**config.mk**
```make
export PLATFORM = ihp-sg13g2
export DESIGN_NAME = i2c_master
export DESIGN_NICKNAME = d
export VERILOG_FILES = /design/src/rtl/i2c_master.sv
export SDC_FILE = /design/constraint.sdc
export NUM_CORES = 1
export LEC_CHECK = 0
export BUFFER_PORTS_ARGS = -buffer_cell sg13g2_buf_4
export CORE_MARGIN = 17
export CORE_UTILIZATION = 61
export DETAILED_ROUTE_END_ITERATION = 10
export HOLD_SLACK_MARGIN = 0.15
export PLACE_DENSITY = 0.95
export REMOVE_ABC_BUFFERS = 1
export SETUP_SLACK_MARGIN = 0.4
export SLEW_MARGIN = 30
export SYNTH_ARGS = -nofsm -noshare
export SYNTH_HDL_FRONTEND = slang
export SYNTH_SLANG_ARGS = --single-unit
```
**constraint.sdc**
```tcl
create_clock -name clk -period 4.4 [get_ports clk]
set_clock_uncertainty 0.2 [all_clocks]
set_input_delay 0.88 -clock clk [delete_from_list [all_inputs] [get_ports clk]]
set_output_delay 0.88 -clock clk [all_outputs]
set_load 0.01 [all_outputs]
```
**src/rtl/i2c_master.sv**
```systemverilog
// Single-byte I2C initiator: START, {dev,rw}, ACK, reg, ACK, data, ACK/NACK, STOP.
// SCL and SDA are derived from the state and quarter-bit counter.
module i2c_master #(
  parameter int CLK_DIV = 4
) (
  input  logic       clk,
  input  logic       rst_n,
  input  logic       start,
  input  logic       rw,
  input  logic [6:0] dev_addr,
  input  logic [7:0] reg_addr,
  input  logic [7:0] wr_data,
  output logic [7:0] rd_data,
  output logic       busy,
  output logic       done,
  output logic       ack_err,
  output logic       SCL_out,
  output logic       SCL_ena,
  input  logic       SDA_in,
  output logic       SDA_out,
  output logic       SDA_ena
);
  localparam int DW = (CLK_DIV > 1) ? $clog2(CLK_DIV) : 1;
  localparam logic [DW-1:0] DIV_MAX = DW'(CLK_DIV - 1);

  localparam logic [3:0] S_IDLE     = 4'd0;
  localparam logic [3:0] S_START    = 4'd1;
  localparam logic [3:0] S_ADDR     = 4'd2;
  localparam logic [3:0] S_ADDR_ACK = 4'd3;
  localparam logic [3:0] S_REG      = 4'd4;
  localparam logic [3:0] S_REG_ACK  = 4'd5;
  localparam logic [3:0] S_DATA     = 4'd6;
  localparam logic [3:0] S_DATA_ACK = 4'd7;
  localparam logic [3:0] S_STOP     = 4'd8;

  logic [3:0]    state_q, state_d;
  logic [DW-1:0] div_q, div_d;
  logic [1:0]    qc_q, qc_d;
  logic [2:0]    bit_q, bit_d;
  logic          rw_q, rw_d;
  logic [6:0]    dev_q, dev_d;
  logic [7:0]    reg_q, reg_d, wd_q, wd_d, rx_q, rx_d, rd_data_q, rd_data_d;
  logic          err_q, err_d, ack_err_q, ack_err_d, done_q, done_d;

  logic q_tick, bit_end, samp;
  logic [7:0] tx_byte;
  logic bit_val;

  always_ff @(posedge clk or negedge rst_n) begin
    if (!rst_n) begin
      state_q   <= S_IDLE;
      div_q     <= '0;
      qc_q      <= '0;
      bit_q     <= '0;
      rw_q      <= 1'b0;
      dev_q     <= '0;
      reg_q     <= '0;
      wd_q      <= '0;
      rx_q      <= '0;
      rd_data_q <= '0;
      err_q     <= 1'b0;
      ack_err_q <= 1'b0;
      done_q    <= 1'b0;
    end else begin
      state_q   <= state_d;
      div_q     <= div_d;
      qc_q      <= qc_d;
      bit_q     <= bit_d;
      rw_q      <= rw_d;
      dev_q     <= dev_d;
      reg_q     <= reg_d;
      wd_q      <= wd_d;
      rx_q      <= rx_d;
      rd_data_q <= rd_data_d;
      err_q     <= err_d;
      ack_err_q <= ack_err_d;
      done_q    <= done_d;
    end
  end

  assign q_tick  = (div_q == DIV_MAX);
  assign bit_end = q_tick && (qc_q == 2'd3);
  assign samp    = (div_q == '0) && (qc_q == 2'd2);

  always_comb begin
    state_d   = state_q;
    div_d     = div_q;
    qc_d      = qc_q;
    bit_d     = bit_q;
    rw_d      = rw_q;
    dev_d     = dev_q;
    reg_d     = reg_q;
    wd_d      = wd_q;
    rx_d      = rx_q;
    rd_data_d = rd_data_q;
    err_d     = err_q;
    ack_err_d = ack_err_q;
    done_d    = 1'b0;
    if (state_q == S_IDLE) begin
      // A start coinciding with the done pulse is deliberately dropped.
      if (start && !done_q) begin
        state_d   = S_START;
        rw_d      = rw;
        dev_d     = dev_addr;
        reg_d     = reg_addr;
        wd_d      = wr_data;
        err_d     = 1'b0;
        ack_err_d = 1'b0;
        div_d     = '0;
        qc_d      = '0;
        bit_d     = '0;
      end
    end else begin
      if (q_tick) begin
        div_d = '0;
        qc_d  = qc_q + 2'd1;
      end else begin
        div_d = div_q + 1'b1;
      end
      if (samp) begin
        case (state_q)
          S_ADDR_ACK, S_REG_ACK: if (SDA_in) err_d = 1'b1;
          S_DATA_ACK:            if (SDA_in && !rw_q) err_d = 1'b1;
          S_DATA:                if (rw_q) rx_d = {rx_q[6:0], SDA_in};
          default: ;
        endcase
      end
      if (bit_end) begin
        case (state_q)
          S_START: begin state_d = S_ADDR; bit_d = '0; end
          S_ADDR, S_REG, S_DATA: begin
            bit_d = bit_q + 3'd1;
            if (bit_q == 3'd7) state_d = state_q + 4'd1;
          end
          S_ADDR_ACK: state_d = err_q ? S_STOP : S_REG;
          S_REG_ACK:  state_d = err_q ? S_STOP : S_DATA;
          S_DATA_ACK: begin
            if (rw_q) rd_data_d = rx_q;
            state_d = S_STOP;
          end
          S_STOP: begin
            state_d   = S_IDLE;
            done_d    = 1'b1;
            ack_err_d = err_q;
          end
          default: state_d = S_IDLE;
        endcase
      end
    end
  end

  always_comb begin
    case (state_q)
      S_ADDR:  tx_byte = {dev_q, rw_q};
      S_REG:   tx_byte = reg_q;
      default: tx_byte = wd_q;
    endcase
  end
  assign bit_val = tx_byte[3'd7 - bit_q];

  // START pulls SDA low in q2 and STOP releases it in q2, both while SCL is high.
  always_comb begin
    SCL_out = 1'b1;
    SDA_ena = 1'b0;
    case (state_q)
      S_IDLE:  SCL_out = 1'b1;
      S_START: begin SCL_out = (qc_q != 2'd3); SDA_ena = qc_q[1]; end
      S_STOP:  begin SCL_out = (qc_q != 2'd0); SDA_ena = !qc_q[1]; end
      S_ADDR, S_REG: begin SCL_out = (qc_q == 2'd1) || (qc_q == 2'd2); SDA_ena = !bit_val; end
      S_DATA:  begin SCL_out = (qc_q == 2'd1) || (qc_q == 2'd2); SDA_ena = !rw_q && !bit_val; end
      default: SCL_out = (qc_q == 2'd1) || (qc_q == 2'd2);
    endcase
  end

  assign busy    = (state_q != S_IDLE);
  assign SCL_ena = busy;
  assign SDA_out = 1'b0;
  assign done    = done_q;
  assign ack_err = ack_err_q;
  assign rd_data = rd_data_q;
endmodule

```
==> summary.md, run 1 <==
| Metric | Value |
|---|---|
| Most common library cell in the layout ignoring fill and taps | dfrbpq_1 |
| Number of antenna violations at the first check in global routing | 0 |
| DP Cell Count | 311 |
| # Taps | 0 |
| Power share of the sequential group | 76.7% |
| Die height | 125 um |
| TritonCTS clock tree | done |
| Floorplan die area | 0.0156 mm^2 |
| Wire length of the first global-routing pass | 15.3 mm |
| Status | complete, no violations |
| Period Utilization, post-route | 62.8% |
| Core Box Area | 0.00785 mm^2 |
| Antenna cell count | 0 |
| WL per Instance | 25.7 um |
| Library cells used by synthesis | 34 |
| Total detailed-routing wirelength | 9.55 mm |
| Total of cells resized after clock tree synthesis | 0 |
| Worst hold slack across all endpoints | 0.145 ns |
| Dpl cell area | 0.00561 mm^2 |
| Kind of end point of the critical path | primary output |
| Post-CTS Setup Inserts | 0 |
| RD Place Congestion | 0.477 |
| Clock tree buffer depth | 2 |
| Clock network power share | 20.6% |
| Skew-Pair Late Insertion Delay | 0.24 ns |
| Final critical delay including setup and external delays | 2.76 ns |
| Type of element launching the critical path | flip-flop |
| Cell repeated most along the worst path | buf_1 |
| Num rows | 23 |
| Post-CTS Hold Fix Bufs | 50 |
| Number of max-slew violations in the final report | 0 |
| Filler-free cell count of the finished design | 372 |
| Leak pwr | 138 nW |
| Critical path's slowest cell | dfrbpq_1 |
| Total via count after detailed routing | 2401 |
| Number of design rule violations left after detail routing | 0 |
| Final global-route overflow total | 0 |
| Critical path cell sequence | buf_1 -> buf_1 -> buf_1 -> nor2b_1 -> a221oi_1 -> o21ai_1 -> nand3_1 -> o21ai_1 -> buf_4 |
| Horizontal die dimension | 125 um |
| Sequential fraction of the synthesis area | 52.4% |
| Setup violation total in the final timing report | 0 |
| Share of cells above drive strength 1 | 15.3% |
| RSZ-0062 raised after global routing | false |
| Req. time, crit path | 3.32 ns |
| Count of pins on the block boundary | 43 |
| Post-synthesis instance area | 0.00505 mm^2 |
| Avg Vias per Cell | 6.45 |
| Switching part of the total | 12.7% |
| Slowest cell delay on critical path | 0.26 ns |
| Yosys warning total | 1 |
| Via count of the first global-routing pass | 2341 |
| Critical Path Fanout Max | 8 |
| Max-Cap Viols | 0 |
| Overall Global Routing Usage | 8.82% |
| Buffer cell driving the clock tree root | buf_4 |
| Gate power share | 2.7% |
| Critical path class | reg2out |
| Register bit count reported by yosys | 54 |
| Post-detailed-placement half-perimeter wirelength | 6.65 mm |
| Peak supply drop | 1.25 mV |
| NetSw | 0.000108 W |
| Pwr per Cell Area | 130 mW/mm^2 |
| Port buffer count | 41 |
| Mean instance size in the synthesized netlist | 19.0 um^2 |
| Final Power | 0.000853 W |
| Starting density of the core | 64.4% |
| Pin count of the biggest net entering global routing | 9 |
| Maximum achievable frequency | 0.362 GHz |
| Worst Tran Pin Value | 0.417 ns |
| H-tree depth | 3 |
| First-iteration detailed-routing DRC count | 220 |
| Final antenna-violating net count | 0 |
| WP data arrival | 1.68 ns |
| Pint | 0.000745 W |
| # nets final | 400 |
| Clock-pin slew on the worst setup and hold paths | 0.05 ns |
| Sink Count | 54 |
| Most frequent cells in the layout | dfrbpq_1, buf_4, dlygate4sd3_1, mux2_1, buf_1 |
| Number of max-fanout violations in the final report | 0 |
| Post-Synthesis Cells | 266 |
| Headroom to the max-slew limit | 83.4% |
| Detailed-router iteration count before antenna repair | 4 |
| Finished Cell Area | 0.00656 mm^2 |
| Worst min-delay path category | reg2reg |
| TritonCTS buffer count | 9 |
| P&R area growth vs syn | 30.0% |
| Sum Neg Setup Slack | 0 ns |
| Hold violation total from the final report | 0 |
==> critical path: cells and delay by family (launching register included) <==
family / cells / cell delay [ns]
flops: 1 / 0.26
compound gates: 3 / 0.31
buf+inv: 4 / 0.65
simple gates: 2 / 0.24
==> through the flow <==
stage	setup slack, ns	util (%)
floorplan	2.17	-
global placement	2.04	71.5
detailed placement	1.95	71.5
CTS	1.68	83.7
global route	1.45	83.7
finish	1.64	83.7
==> layout make-up <==
class                           instances  area (um^2)
Sequential cell                        54         2650
Multi-Input combinational cell        174         2090
Timing Repair Buffer                  116         1590
Fill cell                             280         1280
Clock buffer                            9          131
Inverter                               16         88.9
Clock inverter                          2         10.9
Tie cell                                1         7.26
==> cells by family after synthesis <==
| kind of cell | synth area share, % |
|---|---|
| xor+xnor | 0.575 |
| other cells | 0.144 |
| mux | 15.1 |
| buf+inv | 6.11 |
| compound gates | 11.2 |
| flops | 52.4 |
| simple gates | 14.4 |
==> cells in the mapped netlist, drive strengths merged <==
library cell | count | share of area [%]
a22oi | 4 | 0.86
nor3 | 2 | 0.50
nor2b | 12 | 2.2
or4 | 4 | 1.1
buf | 21 | 4.3
nor2 | 14 | 2.1
xnor2 | 1 | 0.29
nand3 | 9 | 1.6
inv | 16 | 1.8
or2 | 3 | 0.57
xor2 | 1 | 0.29
mux2 | 42 | 15
nand2 | 14 | 2.0
nand4 | 4 | 0.86
dfrbpq | 54 | 52
o21ai | 21 | 3.8
nand2b | 4 | 0.83
a221oi | 12 | 3.4
nor4 | 8 | 1.9
a21o | 4 | 1.0
and2 | 1 | 0.18
nand3b | 2 | 0.50
a21oi | 12 | 2.2
tielo | 1 | 0.14
==> sequential cells by signal, indices dropped and copies added (netlist names) <==
register / cells
err_q: 1
bit_q: 3
reg_q: 8
state_q: 4
ack_err: 1
done: 1
qc_q: 2
rx_q: 8
rd_data: 8
dev_q: 7
rw_q: 1
div_q: 2
wd_q: 8
==> layer usage <==
| layer | global-route usage, % | up-vias | wire length (um) |
|---|---|---|---|
| Metal2 | 25.2 | 1055 | 5130 |
| Metal4 | 0.670 | 4 | 797 |
| Metal3 | 11.3 | 141 | 3570 |
| Metal5 | 0 | - | 48 |
| Metal1 | - | 1201 | - |
==> path summary, 6_finish.rpt <==
check                           start         end  slack (ns)  depth (start not counted)
max in group asynchronous       rst_n  rd_data[5]        2.81                          3
min in group asynchronous       rst_n    reg_q[7]        0.65                          1
min reg2reg                   rx_q[3]     rx_q[3]        0.14                          1
max reg2reg                state_q[0]    bit_q[1]        2.25                          8
min                           rx_q[3]     rx_q[3]        0.14                          1
max                        state_q[1]     SDA_ena        1.64                          9
==> power by group through the flow <==
stage | clock (W) | combinational [W] | sequential (W)
2_1_floorplan | 0 | 0.000000798 | 0.000664
3_3_place_gp | 0 | 0.0000208 | 0.000664
3_5_place_dp | 0 | 0.0000215 | 0.000664
4_1_cts | 0.000178 | 0.0000232 | 0.000654
5_1_grt | 0.000200 | 0.0000249 | 0.000653
6_report | 0.000176 | 0.0000232 | 0.000655
Note: power is estimated with default switching activity, not from simulation.
==> run 2: changes to the inputs <==
- CORE_UTILIZATION: 61 -> 57
- PLACE_DENSITY: 0.95 -> 0.9
- clock period: 4.4 -> 2.7 ns (I/O delays scaled with it)
==> run 2 against run 1 <==
Net effect: combinational power up 52%; worst hold slack improved by 0.00062 ns; largest cell class unchanged; wire length is 1.6% higher.
==> summary.md, run 2 (synthesis gave the netlist of run 1 again) <==
| Metric | Value |
|---|---|
| Layout filler cell count | 351 |
| Avg Vias per Cell | 6.38 |
| Filler-free cell count of the finished design | 363 |
| Leak pwr | 179 nW |
| Critical path class | reg2out |
| Critical path cell sequence | buf_1 -> or2_1 -> or4_1 -> nand4_1 -> nand3_1 -> o21ai_1 -> buf_4 |
| Number of max-slew violations in the final report | 0 |
| Max-Cap Viols | 0 |
| Maximum achievable frequency | 0.468 GHz |
| WP data arrival | 1.40 ns |
| P&R area growth vs syn | 27.6% |
| Period Utilization, post-route | 79.2% |
| Flop-to-flop setup slack | 0.72 ns |
| Count of pins on the block boundary | 43 |
| Hold violation total from the final report | 0 |
| # nets final | 391 |
| Starting density of the core | 59.5% |
| Overall Global Routing Usage | 8.39% |
| Antenna cell count | 0 |
| Wire length on Metal4 | 401 um |
| DP Cell Count | 315 |
| Critical path's slowest cell | dfrbpq_2 |
| Final global-route overflow total | 0 |
| Total detailed-routing wirelength | 9.70 mm |
| Horizontal die dimension | 128 um |
| Most frequent cells in the layout | buf_4, dfrbpq_1, mux2_1, dlygate4sd3_1, o21ai_1 |
| Number of design rule violations left after detail routing | 0 |
| Floorplan die area | 0.0164 mm^2 |
| H-tree depth | 3 |
| WL per Instance | 26.7 um |
| Detailed-router iteration count before antenna repair | 4 |
| Post-detailed-placement half-perimeter wirelength | 6.71 mm |
| Critical Path Fanout Max | 7 |
| Final Util | 75.9% |
| # Taps | 0 |
| Buffer cell driving the clock tree root | buf_4 |
| RSZ-0062 raised after global routing | false |
| Req. time, crit path | 1.96 ns |
| Type of element launching the critical path | flip-flop |
| Via count of the first global-routing pass | 2307 |
| Headroom to the max-slew limit | 81.5% |
| Pwr per Cell Area | 216 mW/mm^2 |
| Area of combinational cells with multiple inputs | 0.00211 mm^2 |
| Share of cells above drive strength 1 | 19.8% |
| Worst Tran Pin Value | 0.463 ns |
| Number of max-fanout violations in the final report | 0 |
| Pin count of the biggest net entering global routing | 9 |
| Clock-pin slew on the worst setup and hold paths | 0.05 ns |
| Final Power | 0.00139 W |
| Status | complete, no violations |
| Slowest cell delay on critical path | 0.22 ns |
| Skew-Pair Late Insertion Delay | 0.23 ns |
| Total Metal3 wirelength after detailed routing | 3.97 mm |
| RD Place Congestion | 0.499 |
| Final critical delay including setup and external delays | 2.14 ns |
| Core Box Area | 0.00849 mm^2 |
| TritonCTS clock tree | done |
| Die height | 128 um |
| Sum Neg Setup Slack | 0 ns |
| Peak supply drop | 3.11 mV |
| TritonCTS buffer count | 9 |
| Number of antenna violations at the first check in global routing | 0 |
| Final antenna-violating net count | 0 |
| Num rows | 24 |
| Total via count after detailed routing | 2316 |
| Sink Count | 54 |
| Wire length on Metal2 | 5.30 mm |
| Setup violation total in the final timing report | 0 |
| First-iteration detailed-routing DRC count | 150 |
| Most common library cell in the layout ignoring fill and taps | buf_4 |
| Area of all sequential standard cells | 0.00265 mm^2 |
| Clock tree buffer depth | 2 |
| Worst min-delay path category | reg2reg |
| Port buffer count | 41 |
| Wire length of the first global-routing pass | 15.3 mm |
| Kind of end point of the critical path | primary output |
==> run 2: metal layers <==
metal	share of wire [%]	vias to the layer above	GRT usage, %
Metal1	-	1186	-
Metal2	55	1050	23.1
Metal3	41	78	11.8
Metal4	4.1	2	0
Metal5	0.27	-	0
==> run 2: final timing paths <==
path | from | end | cells past startpoint
max in group asynchronous | rst_n | dev_q[0] | 4
hold reg to reg | rx_q[0] | rx_q[0] | 1
setup / recovery | state_q[3] | SDA_ena | 7
setup reg to reg | state_q[1] | rd_data[7] | 7
hold / removal | rx_q[0] | rx_q[0] | 1
min in group asynchronous | rst_n | state_q[3] | 1
==> run 2: area by class of cell <==
| cell class | count | area share (%) |
|---|---|---|
| clock buffer | 9 | 2.03 |
| timing repair buffer | 107 | 22.4 |
| sequential | 54 | 41.1 |
| tie | 1 | 0.113 |
| multi-input combinational | 174 | 32.7 |
| inverter | 16 | 1.38 |
| clock inverter | 2 | 0.169 |
==> run 2: per-stage QoR <==
step,instance area (um^2),setup WS (ns),hold slack (ns)
2_1_floorplan,4830,0.808,0.0973
3_3_place_gp,5640,0.707,0.0882
3_5_place_dp,5640,0.664,0.104
4_1_cts,6370,0.418,0.150
5_1_grt,6440,0.399,0.160
6_report,6440,0.561,0.145
==> run 2: worst max-delay path: cells and delay by family (launching register included) <==
family | cells | cell delay [ns]
flops | 1 | 0.22
buf+inv | 2 | 0.28
compound gates | 1 | 0.13
simple gates | 4 | 0.55
==> run 2: repair_timing <==
item	CTS	global route
gates resized for setup	2	17
endpoints found under the setup margin	1	1
hold endpoints to repair	34	0
hold buffers	36	0
setup buffers	0	1
pin swaps	0	5
==> run 2: power by group <==
group          switching [W]  internal [W]   total, W
Clock               0.000162      0.000125   0.000288
Combinational      0.0000145     0.0000207  0.0000353
Sequential       0.000000366       0.00107    0.00107
